$ cat src/rtl/cdr_gear_if.sv
// Control/status bundle between the CDR gear sequencer and its driver.
interface cdr_gear_if #(
    parameter int WIN_LOG2 = 6
);
    logic                     enable;
    logic                     force_relock;
    logic                     sample_en;
    logic signed [15:0]       phi;
    logic [4:0]               kp_shift;
    logic [4:0]               ki_shift;
    logic                     filter_clr;
    logic [1:0]               state;
    logic                     locked;
    logic                     lol_pulse;
    logic [15+WIN_LOG2:0]     win_sum;

    modport master (
        output enable, force_relock, sample_en, phi,
        input  kp_shift, ki_shift, filter_clr, state, locked, lol_pulse, win_sum
    );

    modport slave (
        input  enable, force_relock, sample_en, phi,
        output kp_shift, ki_shift, filter_clr, state, locked, lol_pulse, win_sum
    );
endinterface

$ cat src/rtl/cdr_gear_ctrl.sv
// Acquisition/lock sequencer for the baud-rate CDR loop filter gains.
//
// state  | meaning
// IDLE   | sequencer disabled, acquisition gains
// ACQ    | counting ACQ_UI strobes with high-gain (small shift) filter
// TRACK  | low gain, waiting for LOCK_WINS consecutive quiet windows
// LOCKED | low gain, LOL_WINS consecutive noisy windows drop back to ACQ
module cdr_gear_ctrl #(
    parameter int WIN_LOG2   = 6,
    parameter int ACQ_UI     = 1024,
    parameter int LOCK_THR   = 2048,
    parameter int UNLOCK_THR = 8192,
    parameter int LOCK_WINS  = 4,
    parameter int LOL_WINS   = 2,
    parameter int KP_ACQ     = 8,
    parameter int KI_ACQ     = 14,
    parameter int KP_TRK     = 12,
    parameter int KI_TRK     = 18
) (
    input logic       clk,
    input logic       rst,
    cdr_gear_if.slave bus
);
    localparam int AW = 16 + WIN_LOG2;
    localparam logic [15:0]   ACQ_LAST = 16'(ACQ_UI - 1);
    localparam logic [AW-1:0] LOCK_T   = AW'(LOCK_THR);
    localparam logic [AW-1:0] UNLOCK_T = AW'(UNLOCK_THR);
    localparam logic [3:0]    LOCK_N   = 4'(LOCK_WINS);
    localparam logic [3:0]    LOL_N    = 4'(LOL_WINS);

    typedef enum logic [1:0] {
        IDLE   = 2'd0,
        ACQ    = 2'd1,
        TRACK  = 2'd2,
        LOCKED = 2'd3
    } state_t;

    state_t              st;
    state_t              nxt;
    logic [15:0]         acq_cnt;
    logic [WIN_LOG2-1:0] win_cnt;
    logic [AW-1:0]       acc;
    logic [AW-1:0]       win_sum_q;
    logic [3:0]          good_cnt;
    logic [3:0]          miss_cnt;
    logic                fclr_q;
    logic                lol_q;
    logic                force_q;

    logic [15:0]         neg;
    logic [14:0]         mag;
    logic [AW-1:0]       sum;
    logic                windowing;
    logic                win_close;
    logic                good;
    logic                miss;
    logic [3:0]          good_nxt;
    logic [3:0]          miss_nxt;
    logic                restart;
    logic                win_upd;
    logic                fclr_nxt;
    logic                lol_nxt;

    // Saturating |phi| and the running window sum including the current sample.
    always_comb begin
        neg = 16'(-bus.phi);
        mag = bus.phi[14:0];
        if (bus.phi == 16'sh8000) begin
            mag = 15'h7fff;
        end else if (bus.phi[15]) begin
            mag = neg[14:0];
        end
        sum       = acc + {{(AW-15){1'b0}}, mag};
        windowing = (st == TRACK) || (st == LOCKED);
        win_close = bus.sample_en && windowing && (win_cnt == {WIN_LOG2{1'b1}});
        good      = sum < LOCK_T;
        miss      = sum > UNLOCK_T;
        good_nxt  = good ? 4'(good_cnt + 4'd1) : 4'd0;
        miss_nxt  = miss ? 4'(miss_cnt + 4'd1) : 4'd0;
    end

    // Next-state with enable > force_relock > normal transition priority.
    always_comb begin
        nxt     = st;
        lol_nxt = 1'b0;
        if (!bus.enable) begin
            nxt = IDLE;
        end else if (bus.force_relock) begin
            nxt = ACQ;
        end else begin
            case (st)
                IDLE:   nxt = ACQ;
                ACQ:    if (bus.sample_en && acq_cnt == ACQ_LAST) nxt = TRACK;
                TRACK:  if (win_close && good && good_nxt == LOCK_N) nxt = LOCKED;
                LOCKED: if (win_close && miss && miss_nxt == LOL_N) begin
                            nxt     = ACQ;
                            lol_nxt = 1'b1;
                        end
                default: nxt = IDLE;
            endcase
        end
        restart  = (nxt != st) || !bus.enable || bus.force_relock;
        win_upd  = win_close && bus.enable && !bus.force_relock;
        // A fresh force_relock while already in ACQ restarts acquisition too.
        fclr_nxt = (nxt == ACQ) &&
                   ((st != ACQ) || (bus.enable && bus.force_relock && !force_q));
    end

    // State register and the one-clk pulses aligned with state changes.
    always_ff @(posedge clk) begin
        if (rst) begin
            st      <= IDLE;
            fclr_q  <= 1'b0;
            lol_q   <= 1'b0;
            force_q <= 1'b0;
        end else begin
            st      <= nxt;
            fclr_q  <= fclr_nxt;
            lol_q   <= lol_nxt;
            force_q <= bus.force_relock;
        end
    end

    // Strobe counters, window accumulator and the published window sum.
    always_ff @(posedge clk) begin
        if (rst) begin
            acq_cnt   <= '0;
            win_cnt   <= '0;
            acc       <= '0;
            good_cnt  <= '0;
            miss_cnt  <= '0;
            win_sum_q <= '0;
        end else begin
            if (win_upd) begin
                win_sum_q <= sum;
            end
            if (restart) begin
                acq_cnt  <= '0;
                win_cnt  <= '0;
                acc      <= '0;
                good_cnt <= '0;
                miss_cnt <= '0;
            end else if (bus.sample_en) begin
                if (st == ACQ) begin
                    acq_cnt <= acq_cnt + 16'd1;
                end else if (windowing) begin
                    if (win_close) begin
                        acc     <= '0;
                        win_cnt <= '0;
                        if (st == TRACK) begin
                            good_cnt <= good_nxt;
                        end else begin
                            miss_cnt <= miss_nxt;
                        end
                    end else begin
                        acc     <= sum;
                        win_cnt <= win_cnt + 1'b1;
                    end
                end
            end
        end
    end

    // Gains decode straight from the state register.
    assign bus.kp_shift   = (st == TRACK || st == LOCKED) ? 5'(KP_TRK) : 5'(KP_ACQ);
    assign bus.ki_shift   = (st == TRACK || st == LOCKED) ? 5'(KI_TRK) : 5'(KI_ACQ);
    assign bus.filter_clr = fclr_q;
    assign bus.lol_pulse  = lol_q;
    assign bus.state      = st;
    assign bus.locked     = (st == LOCKED);
    assign bus.win_sum    = win_sum_q;
endmodule

$ cat src/flat_wrapper.sv
// flat-port wrapper written by rule: the top's interface ports become plain ports
module cdr_gear_ctrl_flat 
#(
    parameter int WIN_LOG2   = 6,
    parameter int ACQ_UI     = 1024,
    parameter int LOCK_THR   = 2048,
    parameter int UNLOCK_THR = 8192,
    parameter int LOCK_WINS  = 4,
    parameter int LOL_WINS   = 2,
    parameter int KP_ACQ     = 8,
    parameter int KI_ACQ     = 14,
    parameter int KP_TRK     = 12,
    parameter int KI_TRK     = 18
)
  (clk, rst, bus_enable, bus_force_relock, bus_sample_en, bus_phi, bus_kp_shift, bus_ki_shift, bus_filter_clr, bus_state, bus_locked, bus_lol_pulse, bus_win_sum);
  cdr_gear_if #(.WIN_LOG2(WIN_LOG2)) bus_i ();
  input logic clk;
  input logic rst;
  input wire logic [$bits(bus_i.enable)-1:0] bus_enable;
  input wire logic [$bits(bus_i.force_relock)-1:0] bus_force_relock;
  input wire logic [$bits(bus_i.sample_en)-1:0] bus_sample_en;
  input wire logic [$bits(bus_i.phi)-1:0] bus_phi;
  output wire logic [$bits(bus_i.kp_shift)-1:0] bus_kp_shift;
  output wire logic [$bits(bus_i.ki_shift)-1:0] bus_ki_shift;
  output wire logic [$bits(bus_i.filter_clr)-1:0] bus_filter_clr;
  output wire logic [$bits(bus_i.state)-1:0] bus_state;
  output wire logic [$bits(bus_i.locked)-1:0] bus_locked;
  output wire logic [$bits(bus_i.lol_pulse)-1:0] bus_lol_pulse;
  output wire logic [$bits(bus_i.win_sum)-1:0] bus_win_sum;
  assign bus_i.enable = bus_enable;
  assign bus_i.force_relock = bus_force_relock;
  assign bus_i.sample_en = bus_sample_en;
  assign bus_i.phi = bus_phi;
  assign bus_kp_shift = bus_i.kp_shift;
  assign bus_ki_shift = bus_i.ki_shift;
  assign bus_filter_clr = bus_i.filter_clr;
  assign bus_state = bus_i.state;
  assign bus_locked = bus_i.locked;
  assign bus_lol_pulse = bus_i.lol_pulse;
  assign bus_win_sum = bus_i.win_sum;
  cdr_gear_ctrl #(.WIN_LOG2(WIN_LOG2), .ACQ_UI(ACQ_UI), .LOCK_THR(LOCK_THR), .UNLOCK_THR(UNLOCK_THR), .LOCK_WINS(LOCK_WINS), .LOL_WINS(LOL_WINS), .KP_ACQ(KP_ACQ), .KI_ACQ(KI_ACQ), .KP_TRK(KP_TRK), .KI_TRK(KI_TRK)) u_core (.clk(clk), .rst(rst), .bus(bus_i));
endmodule
$ cat config.mk
export PLATFORM = ihp-sg13g2
export DESIGN_NAME = cdr_gear_ctrl_flat
export DESIGN_NICKNAME = d
export VERILOG_FILES = /design/src/rtl/cdr_gear_if.sv /design/src/rtl/cdr_gear_ctrl.sv /design/src/flat_wrapper.sv
export SDC_FILE = /design/constraint.sdc
export NUM_CORES = 1
export LEC_CHECK = 0
export ABC_AREA = 1
export BUFFER_PORTS_ARGS = -buffer_cell sg13g2_buf_4
export CAP_MARGIN = 20
export CORE_MARGIN = 17
export CORE_UTILIZATION = 25
export DETAILED_ROUTE_END_ITERATION = 6
export GPL_TIMING_DRIVEN = 0
export MAX_ROUTING_LAYER = Metal4
export PLACE_DENSITY = 0.5
export SLEW_MARGIN = 40
export SYNTH_ARGS = -nofsm -noshare
export SYNTH_HDL_FRONTEND = slang
export SYNTH_SLANG_ARGS = --single-unit
export TNS_END_PERCENT = 5
$ cat constraint.sdc
create_clock -name clk -period 4.5 [get_ports clk]
set_input_delay 0.675 -clock clk [delete_from_list [all_inputs] [get_ports clk]]
set_output_delay 0.675 -clock clk [all_outputs]
set_load 0.02 [all_outputs]
==> run metrics, run 1 <==
VDD IR max 3.36 mV; Max-Cap Viols 0; die area 0.0512 sq mm; First-pass DRT Iterations 4; synthesized area 0.00923 sq mm; P&R area growth vs syn 25.0%; grt total ovfl 0; most frequent cell after synthesis nand2_1; max-slew violations 0; port bufs 51; footprint of the multi-input gates between 0.004 and 0.005 sq mm; post-route ant nets 0; die span in y 226 um; Final Setup Violations 0; clk sinks 79; cell taking the most area after synthesis dfrbpq_1; list of most frequent post-synthesis cells nand2_1 (112), dfrbpq_1 (79), inv_1 (63); # DRC 0; Setup Total Neg Slack 0 ps; Die X around 230 um; Leak 1590 nW; sequential fraction of the synthesis area 41.9%; main area contributors after synthesis dfrbpq_1 (42%), nand2_1 (8.8%), nor2b_2 (7.2%); final core utilization 31.9%; Seq cells post-synth 79; Period minus WS final 4150 ps; largest net degree at the start of global routing 17; Max stage delay cell, worst path nand4_1; fin crit share 92.3%; Post-Synthesis Cells 627; YS warnings 1; Setup Crit Path Kind input port to flip-flop; syn avg cell area 14.7 sq um; outcome finished with violations; Max FO, Critical Path 8; max-fanout violation count 1; Num CTS Buffers 17; Relative slew margins a little under 90%; boundary pin count 58; CTS clock-pin slew for the worst setup and hold paths 30 ps; crit path DAT 4330 ps; critical path endpoint category flip-flop; Clock Tree Buf Depth 2; Fmax 241 MHz; Fin. Hold Viols 0; delay-heaviest family, CP simple AND/OR/NAND/NOR gates; Global Route Usage Sum ~6.5%; Worst R2R Setup Slack about 1600 ps; post-synth top area share 41.9%; initial antenna violation count 0; Tightest Hold Check Type flip-flop to flip-flop; Root Buffer buf_8; Max H-tree Level 4; Initial Util 25.5%; Max Clock Skew 6.32 ps; core area 0.0362 sq mm; post-DR wirelength/cell 21.6 um; register area 0.00387 sq mm; Post-DP HPWL 14.1 mm; vias per inst 5.11; Slew @ Worst Pin 311 ps; routability cong. 0.540; pwr dens 157 mW/mm^2; first-pass GRT wire length 27.5 mm; Main synth FF type dfrbpq_1; n_diodes 0; Clk Latency, worst-skew pair 300 ps; WL final around 17 mm; share of cells above drive strength 1 21.2%; fill count 2453; Worst path max stage delay 180 ps; CP Buf/Inv Count 8; vias in the first global route around 4400; CTS tree built; startpoint type of the worst setup path input port; Std-Cell Rows 50; Worst Path Required around 4700 ps; DRT iter0 DRCs 126; total vias in the final route 4111; crit-path most repeated cell nand2_2; tap cell count 0; synth unique cells 34; failing checks max-fanout violations; Final nets 827
placed cells by master (no fill, tap or decap), drive strengths merged:
| cell type | Yosys | final |
|---|---|---|
| nand2b | 5 | 5 |
| nor4 | 4 | 4 |
| nand3b | 4 | 4 |
| dlygate4sd2 | 1 | 1 |
| tiehi | 1 | 81 |
| or2 | 4 | 4 |
| xor2 | 20 | 20 |
| nand4 | 9 | 9 |
| a21o | 6 | 6 |
| nor2b | 65 | 65 |
| nand3 | 22 | 22 |
| and2 | 2 | 2 |
| inv | 66 | 67 |
| nand2 | 130 | 130 |
| a21oi | 37 | 37 |
| nor2 | 33 | 33 |
| o21ai | 57 | 57 |
| buf | 31 | 125 |
| dfrbpq | 79 | 79 |
| nor3 | 10 | 10 |
| and3 | 2 | 2 |
| xnor2 | 38 | 38 |
| tielo | 1 | 4 |
report_power, final:
group	total [mW]	switching [mW]	internal, mW
registers	0.952	0.000326	0.952
clock network	0.766	0.232	0.532
logic	0.0974	0.0578	0.0395
worst min-delay path, stage by stage, from the launching register on:
cell	delay [ps]
dfrbpq_1	180
o21ai_1	90
a21oi_1	30
per-stage QoR:
stage	power [mW]	hold WS, ps	cells	area [sq um]	setup slack [ps]
CTS	1.84	343	796	11500	53.3
global placement	1.06	333	761	10600	48.8
global route	1.88	357	805	11500	-5.71
finish	1.82	337	805	11500	348
detailed placement	1.06	329	778	10700	-381
floorplan	1.03	332	710	9830	919
flip-flops by register name, indices dropped and copies added, names as in the netlist, 2 cells and up:
name	flops
u_core.miss_cnt	4
u_core.bus.state	2
u_core.good_cnt	4
u_core.acq_cnt	16
u_core.acc	22
u_core.bus.win_sum	22
u_core.win_cnt	6
layout make-up:
type | count | area share [%]
multi-input combinational | 448 | 38.7
tie | 85 | 5.34
sequential | 79 | 33.5
buffer | 32 | 4.46
timing repair buffer | 77 | 8.22
clock inverter | 1 | 0.0472
clock buffer | 17 | 6.49
inverter | 66 | 3.19
cell families (layout without fill, tap and decap cells):
logic type             after synthesis  count (layout)  share of synthesized area [%]
AND/OR/NAND/NOR                    290             290                           29.0
AO/OA/AOI/OAI                      100             100                           10.2
buffers and inverters               98             193                           9.57
flip-flops                          79              79                           41.9
XOR/XNOR                            58              58                           9.12
other                                2              85                          0.157
repair_timing:
item	in CTS	in global routing
pin swaps	0	4
setup buffers	0	9
resized for setup	5	3
endpoints found under the setup margin	37	52
hold buffers	0	0
path summary, 6_finish.rpt:
path                                        startpoint                     end  cells past startpoint
worst max-delay path                        bus_phi[0]          u_core.acc[15]                     41
worst min-delay path            u_core.bus.win_sum[16]  u_core.bus.win_sum[16]                      2
worst max register to register           u_core.acc[1]          u_core.acc[15]                     31
worst min register to register  u_core.bus.win_sum[16]  u_core.bus.win_sum[16]                      2
metal layers:
layer	share of wire (%)	vias to the layer above	track usage [%]	routed length, um
Metal3	43	33	7.45	7430
Metal2	56	1757	11.9	9800
Metal4	1.0	0	0	182
Metal5	0	-	-	0
Metal1	-	2321	-	-
Power figures use the tool's default switching activity.
==> run 2: changes to the inputs <==
BUFFER_PORTS_ARGS = not set   (was -buffer_cell sg13g2_buf_4)
DONT_BUFFER_PORTS = 1   (was not set)
PLACE_DENSITY = 0.48   (was 0.5)
REMOVE_ABC_BUFFERS = 1   (was not set)
SKIP_LAST_GASP = 1   (was not set)
==> run 2 against run 1 <==
Effect of this change: critical path type unchanged; cell count is 8.9% lower; critical path depth is 2 lower; total power is 1.1% lower; count of clock-buffer cells in the layout stayed put; combinational power is 24% lower; the flow still finishes with violations (max-fanout violations); critical endpoint is now u_core.acq_cnt[2]; fmax is 3.1% higher; register-to-register slack worse by 130 ps; clock power hardly changed; clock skew is 1.5 ps higher; global-route usage is 0.26 points lower; final area is 9.9% lower; flip-flop and latch count stayed put.
==> run metrics, run 2 (synthesis gave the netlist of run 1 again) <==
CTS clock-pin slew for the worst setup and hold paths 30 ps (about the same); Clk Latency, worst-skew pair 300 ps (about the same); Min Hold Slack 352 ps (+15.6 ps); max-fanout violation count 1 (unchanged); Tightest Hold Check Type flip-flop to flip-flop; n_diodes 0 (unchanged); post-route ant nets 0 (unchanged); Clock Tree Buf Depth 2 (unchanged); Leak 1650 nW (+3.9%); R2R depth 16 (-48%); VDD IR max 4.23 mV (+26%); Hold Path End u_core.acq_cnt[6]; pwr dens 173 mW/mm^2 (+9.8%); largest net degree at the start of global routing 17 (unchanged); routability cong. 0.561 (+3.9%); boundary pin count 58 (unchanged); Metal2 Wirelength 9.08 mm (-7.3%); post-DR wirelength/cell 22.5 um (+4.2%); Post-DP HPWL 13.3 mm (-5.8%); highest-count cells in the layout ignoring fill and taps nand2_1 (112), tiehi (81), dfrbpq_1 (79); max-slew violations 0 (unchanged); register area 0.00387 sq mm (unchanged); # DRC 0 (unchanged); core area 0.0362 sq mm (unchanged); Fin. Hold Viols 0 (unchanged); vias per inst 5.17 (+1.2%); Metal3 Routed Length 7.22 mm (-2.8%); Max Clock Skew 7.83 ps (+1.51 ps); Max stage delay cell, worst path buf_4; critical path endpoint category flip-flop; Final Setup Violations 0 (unchanged); final core utilization 28.7% (-3.2 points); Initial Util 25.5% (unchanged); Max H-tree Level 4 (unchanged); Std-Cell Rows 50 (unchanged); Setup Crit Path Kind input port to flip-flop; Period minus WS final 4030 ps (-127 ps); post-route insts no fill 733 (-8.9%); startpoint type of the worst setup path input port; WL final 16.5 mm (-5.1%); Total Power 1.80 mW (-1.1%); fill count 2462 (+0.37%); crit path DAT 4210 ps (-120 ps); commonest non-fill, non-tap cell in the layout nand2_1; CTS tree built; P&R area growth vs syn 12.6%; failing checks max-fanout violations; Worst Min Path Start u_core.acq_cnt[6]; Max FO, Critical Path 8 (unchanged); crit-path most repeated cell nand2_2; Slew @ Worst Pin 366 ps (+55.5 ps); fin crit share 89.5% (-2.8 points); clk sinks 79 (unchanged); Root Buffer buf_8; Final nets 755 (-8.7%); port bufs 0 (-100%); die span in y 226 um (unchanged); die area 0.0512 sq mm (unchanged); Placed Area 0.00952 sq mm (-11%); DRT iter0 DRCs 164 (+30%); Max-Cap Viols 0 (unchanged); Fmax 248 MHz (+3.1%); Global Route Usage Sum 6.27% (-0.26 points); Relative slew margins 85.4% (-2.2 points); grt total ovfl 0 (unchanged); Metal4 wire length 223 um (+23%); outcome finished with violations; total vias in the final route 3787 (-7.9%); First-pass DRT Iterations 4 (unchanged); Hold Path Cell Cnt 2 (unchanged); R2R Path Start u_core.bus.state[1]; share of cells above drive strength 1 15.6% (-5.7 points); footprint of the multi-input gates 0.00446 sq mm (-0.12%); Worst R2R Setup Slack 1480 ps (-130 ps); Worst path max stage delay 170 ps (about the same); FF-to-FF End u_core.bus.win_sum[1]; Num CTS Buffers 17 (unchanged); Final Cell Area 0.0104 sq mm (-9.9%); initial antenna violation count 0 (unchanged); Placed Cells 706 (-9.3%); first-pass GRT wire length 26.1 mm (-5.2%); Die X 226 um (unchanged); Worst Path Required 4690 ps (about the same); tap cell count 0 (unchanged); vias in the first global route 3927 (-9.9%)
==> run 2: changes by cell type in the layout (fill, tap and decap cells not counted) <==
| cell | previous run | this run |
|---|---|---|
| a21oi_1 | 34 | 35 |
| a21oi_2 | 3 | 2 |
| buf_1 | 39 | 24 |
| buf_16 | 22 | 16 |
| buf_4 | 54 | 6 |
| buf_8 | 3 | 1 |
| dlygate4sd2_1 | 1 | 0 |
==> run 2: metal layers <==
layer / GRT usage, % / vias to the layer above / share of wire (%)
Metal1: - / 2173 / -
Metal2: 10.9 / 1587 / 55
Metal3: 7.55 / 27 / 44
Metal4: 0 / 0 / 1.3
Metal5: - / - / 0
==> run 2: what timing repair did <==
item	in CTS	in global routing
gates resized for setup	0	15
setup buffers	0	9
hold buffers	0	0
setup endpoints to repair	0	52
endpoints found under the hold margin	0	0
==> run 2: area by class of cell <==
| class | count | area share [%] |
|---|---|---|
| clock inverter | 1 | 0.0523 |
| sequential | 79 | 37.2 |
| multi-input combinational | 448 | 42.9 |
| clock buffer | 17 | 7.21 |
| inverter | 66 | 3.54 |
| tie | 85 | 5.93 |
| timing repair buffer | 37 | 3.12 |
==> run 2: how the worst max path moves through the flow <==
stage | start | endpoint | slack [ps]
after floorplan | bus_phi[0] | u_core.miss_cnt[0] | -80
after global placement | bus_phi[0] | u_core.miss_cnt[1] | -1270
after detailed placement | bus_phi[0] | u_core.acq_cnt[6] | -240
after CTS | bus_phi[0] | u_core.acq_cnt[6] | 50
after global routing | bus_phi[0] | u_core.acc[4] | -20
final | bus_phi[0] | u_core.acq_cnt[2] | 470
==> run 2: power by group <==
group | internal, mW | switching (mW)
Combinational | 0.0246 | 0.0497
Clock | 0.532 | 0.233
Sequential | 0.952 | 0.00163
Total | 1.51 | 0.285
==> run 2: per-stage QoR <==
stage	worst slack [ps]	setup TNS [ps]
2_1_floorplan	-82.4	-3060
3_3_place_gp	-1270	-64960
3_5_place_dp	-243	-9060
4_1_cts	52.1	0
5_1_grt	-19.7	-120
6_report	474	0
==> run 2: critical path, delay by kind of cell <==
family / cells / cell delay, ps
xor gates and xnor gates: 1 / 110
buffers and inverters: 6 / 810
and+or+nand+nor: 32 / 2630
==> run 3: changes to the inputs <==
ABC_AREA = not set   (was 1)
==> run 3 against run 2 <==
Effect of this change: the flow still finishes with violations (max-fanout violations); area after synthesis increased by 32%; first-iteration DRC count grew 110%; register-to-register slack got worse by 570 ps; critical path depth is 19 lower; fmax is 1.4% lower; via count up 63%; count of clock-buffer cells in the layout stayed put; wire length rose by 60%; largest power group unchanged; sequential power is essentially flat; critical path type unchanged; total power grew 2.6%.
==> run metrics, run 3 <==
outcome finished with violations; failing checks max-fanout violations; n_diodes 0 (unchanged); Worst R2R Setup Slack 910 ps (-570 ps); Max FO, Critical Path 14 (+6); CTS clock-pin slew for the worst setup and hold paths 30 ps (about the same); synthesized area 0.0122 sq mm (+32%); Max-Cap Viols 0 (unchanged); RSZ-0062 raised after global routing no; Std-Cell Rows 58 (+16%); Die X 255 um (+13%); Num CTS Buffers 17 (unchanged); highest-count cells in the layout ignoring fill and taps tiehi (81), dfrbpq_1 (79), nor2_1 (70); Main synth FF type dfrbpq_1; pwr dens 143 mW/mm^2 (-17%); Hold Path Cell Cnt 2 (unchanged); sequential fraction of the synthesis area 31.7% (-10 points); Final WS setup 417 ps (-57.4 ps); post-DR wirelength/cell 28.3 um (+25%); vias per inst 6.60 (+28%); P&R area growth vs syn 5.48%; Max Clock Skew 9.92 ps (+2.09 ps); WL final 26.4 mm (+60%); Fin. Hold Viols 0 (unchanged); Worst Min Path Start u_core.good_cnt[3]; # DRC 0 (unchanged); Clock Tree Buf Depth 2 (unchanged); First-pass DRT Iterations 5 (+1); VDD IR max 2.48 mV (-41%); tap cell count 0 (unchanged); Period minus WS final 4080 ps (+57.4 ps); initial antenna violation count 0 (unchanged); commonest non-fill, non-tap cell in the layout tiehi; Post-Synthesis Cells 885 (+41%); first-pass GRT wire length 41.2 mm (+58%); core area 0.0484 sq mm (+34%); startpoint type of the worst setup path input port; Max H-tree Level 4 (unchanged); Root Buffer buf_8; Clk Latency, worst-skew pair 300 ps (about the same); clk sinks 79 (unchanged); die area 0.0651 sq mm (+27%); post-route ant nets 0 (unchanged); list of most frequent post-synthesis cells dfrbpq_1 (79), nor2_1 (70), a21oi_1 (68); Metal2 Wirelength 13.3 mm (+46%); R2R depth 17 (+1); Crit. Startpoint bus_phi[2]; post-route insts no fill 934 (+27%); Metal3 Routed Length 12.5 mm (+73%); Seq cells post-synth 79 (unchanged); YS warnings 1 (unchanged); critical path endpoint category flip-flop; Setup WS pre-CTS -477 ps (-234 ps); register area 0.00387 sq mm (unchanged); vias in the first global route 6308 (+61%); most frequent cell after synthesis dfrbpq_1; boundary pin count 58 (unchanged); cell taking the most area after synthesis dfrbpq_1; fin crit share 90.7% (+1.3 points); CTS tree built; crit path DAT 4250 ps (+40 ps); largest net degree at the start of global routing 37 (+20); Slew @ Worst Pin 564 ps (+198 ps); fill count 3392 (+38%); die span in y 255 um (+13%); Leak 2250 nW (+36%); main area contributors after synthesis dfrbpq_1 (32%), nor3_2 (5.5%), a221oi_1 (5.3%); routability cong. 0.598 (+6.6%); Metal4 wire length 652 um (+190%); post-synth top area share 31.7% (-10 points); Hold-fix buffers, CTS 0 (unchanged); Tightest Hold Check Type flip-flop to flip-flop; DRT iter0 DRCs 346 (+110%); grt total ovfl 0 (unchanged); Fmax 245 MHz (-1.4%); Global Route Usage Sum 7.43% (+1.2 points); Placed Area 0.0121 sq mm (+27%); footprint of the multi-input gates 0.00701 sq mm (+57%); Post-DP HPWL 20.7 mm (+55%); Final Setup Violations 0 (unchanged); syn avg cell area 13.8 sq um (-6.2%); port bufs 0 (unchanged); Final Cell Area 0.0129 sq mm (+24%); Setup Crit Path Kind input port to flip-flop; Relative slew margins 77.5% (-7.9 points); Initial Util 25.3% (-0.25 points); Placed Cells 912 (+29%); total vias in the final route 6165 (+63%); Worst Path Required 4660 ps (-30 ps); share of cells above drive strength 1 8.57% (-7.0 points); Min Hold Slack 332 ps (-20.6 ps); max-fanout violation count 1 (unchanged); synth unique cells 39 (+15%); max-slew violations 0 (unchanged); R2R Path Start u_core.bus.state[1]; Final nets 956 (+27%)
==> run 3: cell types whose count changed after synthesis, sizes merged, moves of 13 or more <==
cell    change
buf        +80
nand2      -65
nor3       +65
nor2b      -55
a221oi     +45
nor2       +39
a21oi      +35
inv        -27
and2       +22
a22oi      +21
and3       +17
nor4       +14
a21o       +13
or3        +13
==> run 3: path summary, 6_finish.rpt <==
check,end
worst max register to register,u_core.acq_cnt[4]
worst min-delay path,u_core.good_cnt[3]
worst max-delay path,u_core.acq_cnt[12]
worst min register to register,u_core.good_cnt[3]
==> run 3: layer usage <==
layer	GRT usage, %	part of all wire [%]	vias to the layer above
Metal5	-	0	-
Metal4	0.0133	2.5	0
Metal3	9.13	47	107
Metal2	12.7	50	2863
Metal1	-	-	3195
==> run 3: through the flow <==
step | setup TNS (ps) | power, mW | util (%)
final | 0 | 1.84 | 26.6
after global routing | 0 | 1.90 | 26.6
after CTS | 0 | 1.85 | 26.6
after detailed placement | -8560 | 1.08 | 25.0
after global placement | -145490 | 1.08 | 24.2
after floorplan | -47090 | 1.05 | -
==> run 3: area by class of cell <==
type / count / share of cell area (%)
sequential: 79 / 30.0
inverter: 39 / 1.65
tie: 85 / 4.78
clock buffer: 17 / 5.81
timing repair buffer: 59 / 3.38
multi-input combinational: 654 / 54.3
clock inverter: 1 / 0.0422
==> run 3: critical path, stage by stage <==
cell	delay, ps
nor4_2	220
buf_1	220
and3_1	290
nand2_2	90
buf_1	180
nand3_1	130
nand3_1	230
a21oi_1	220
buf_1	220
a221oi_1	160
buf_1	160
nor2b_2	90
o21ai_1	120
a21o_2	170
buf_1	150
o21ai_1	210
buf_1	250
buf_2	210
buf_2	190
nor3_2	60
==> run 3: where the power goes <==
group / switching, mW / internal, mW
Clock: 0.233 / 0.532
Sequential: 0.00131 / 0.952
Combinational: 0.0798 / 0.0411
==> run 3: cells by family (layout without fill, tap and decap cells) <==
logic type | after synthesis | after routing | synth area share [%]
other cells | 2 | 85 | 0.119
compound gates | 219 | 219 | 19.3
flops | 79 | 79 | 31.7
mux | 6 | 6 | 0.890
simple gates | 378 | 378 | 30.9
buf+inv | 150 | 116 | 11.0
xor+xnor | 51 | 51 | 6.05
==> run 3: timing repair <==
item / in CTS / in global routing
gates cloned: 0 / 0
gates resized for setup: 0 / 4
pin swaps: 1 / 2
setup buffers: 1 / 3
endpoints found under the setup margin: 8 / 19
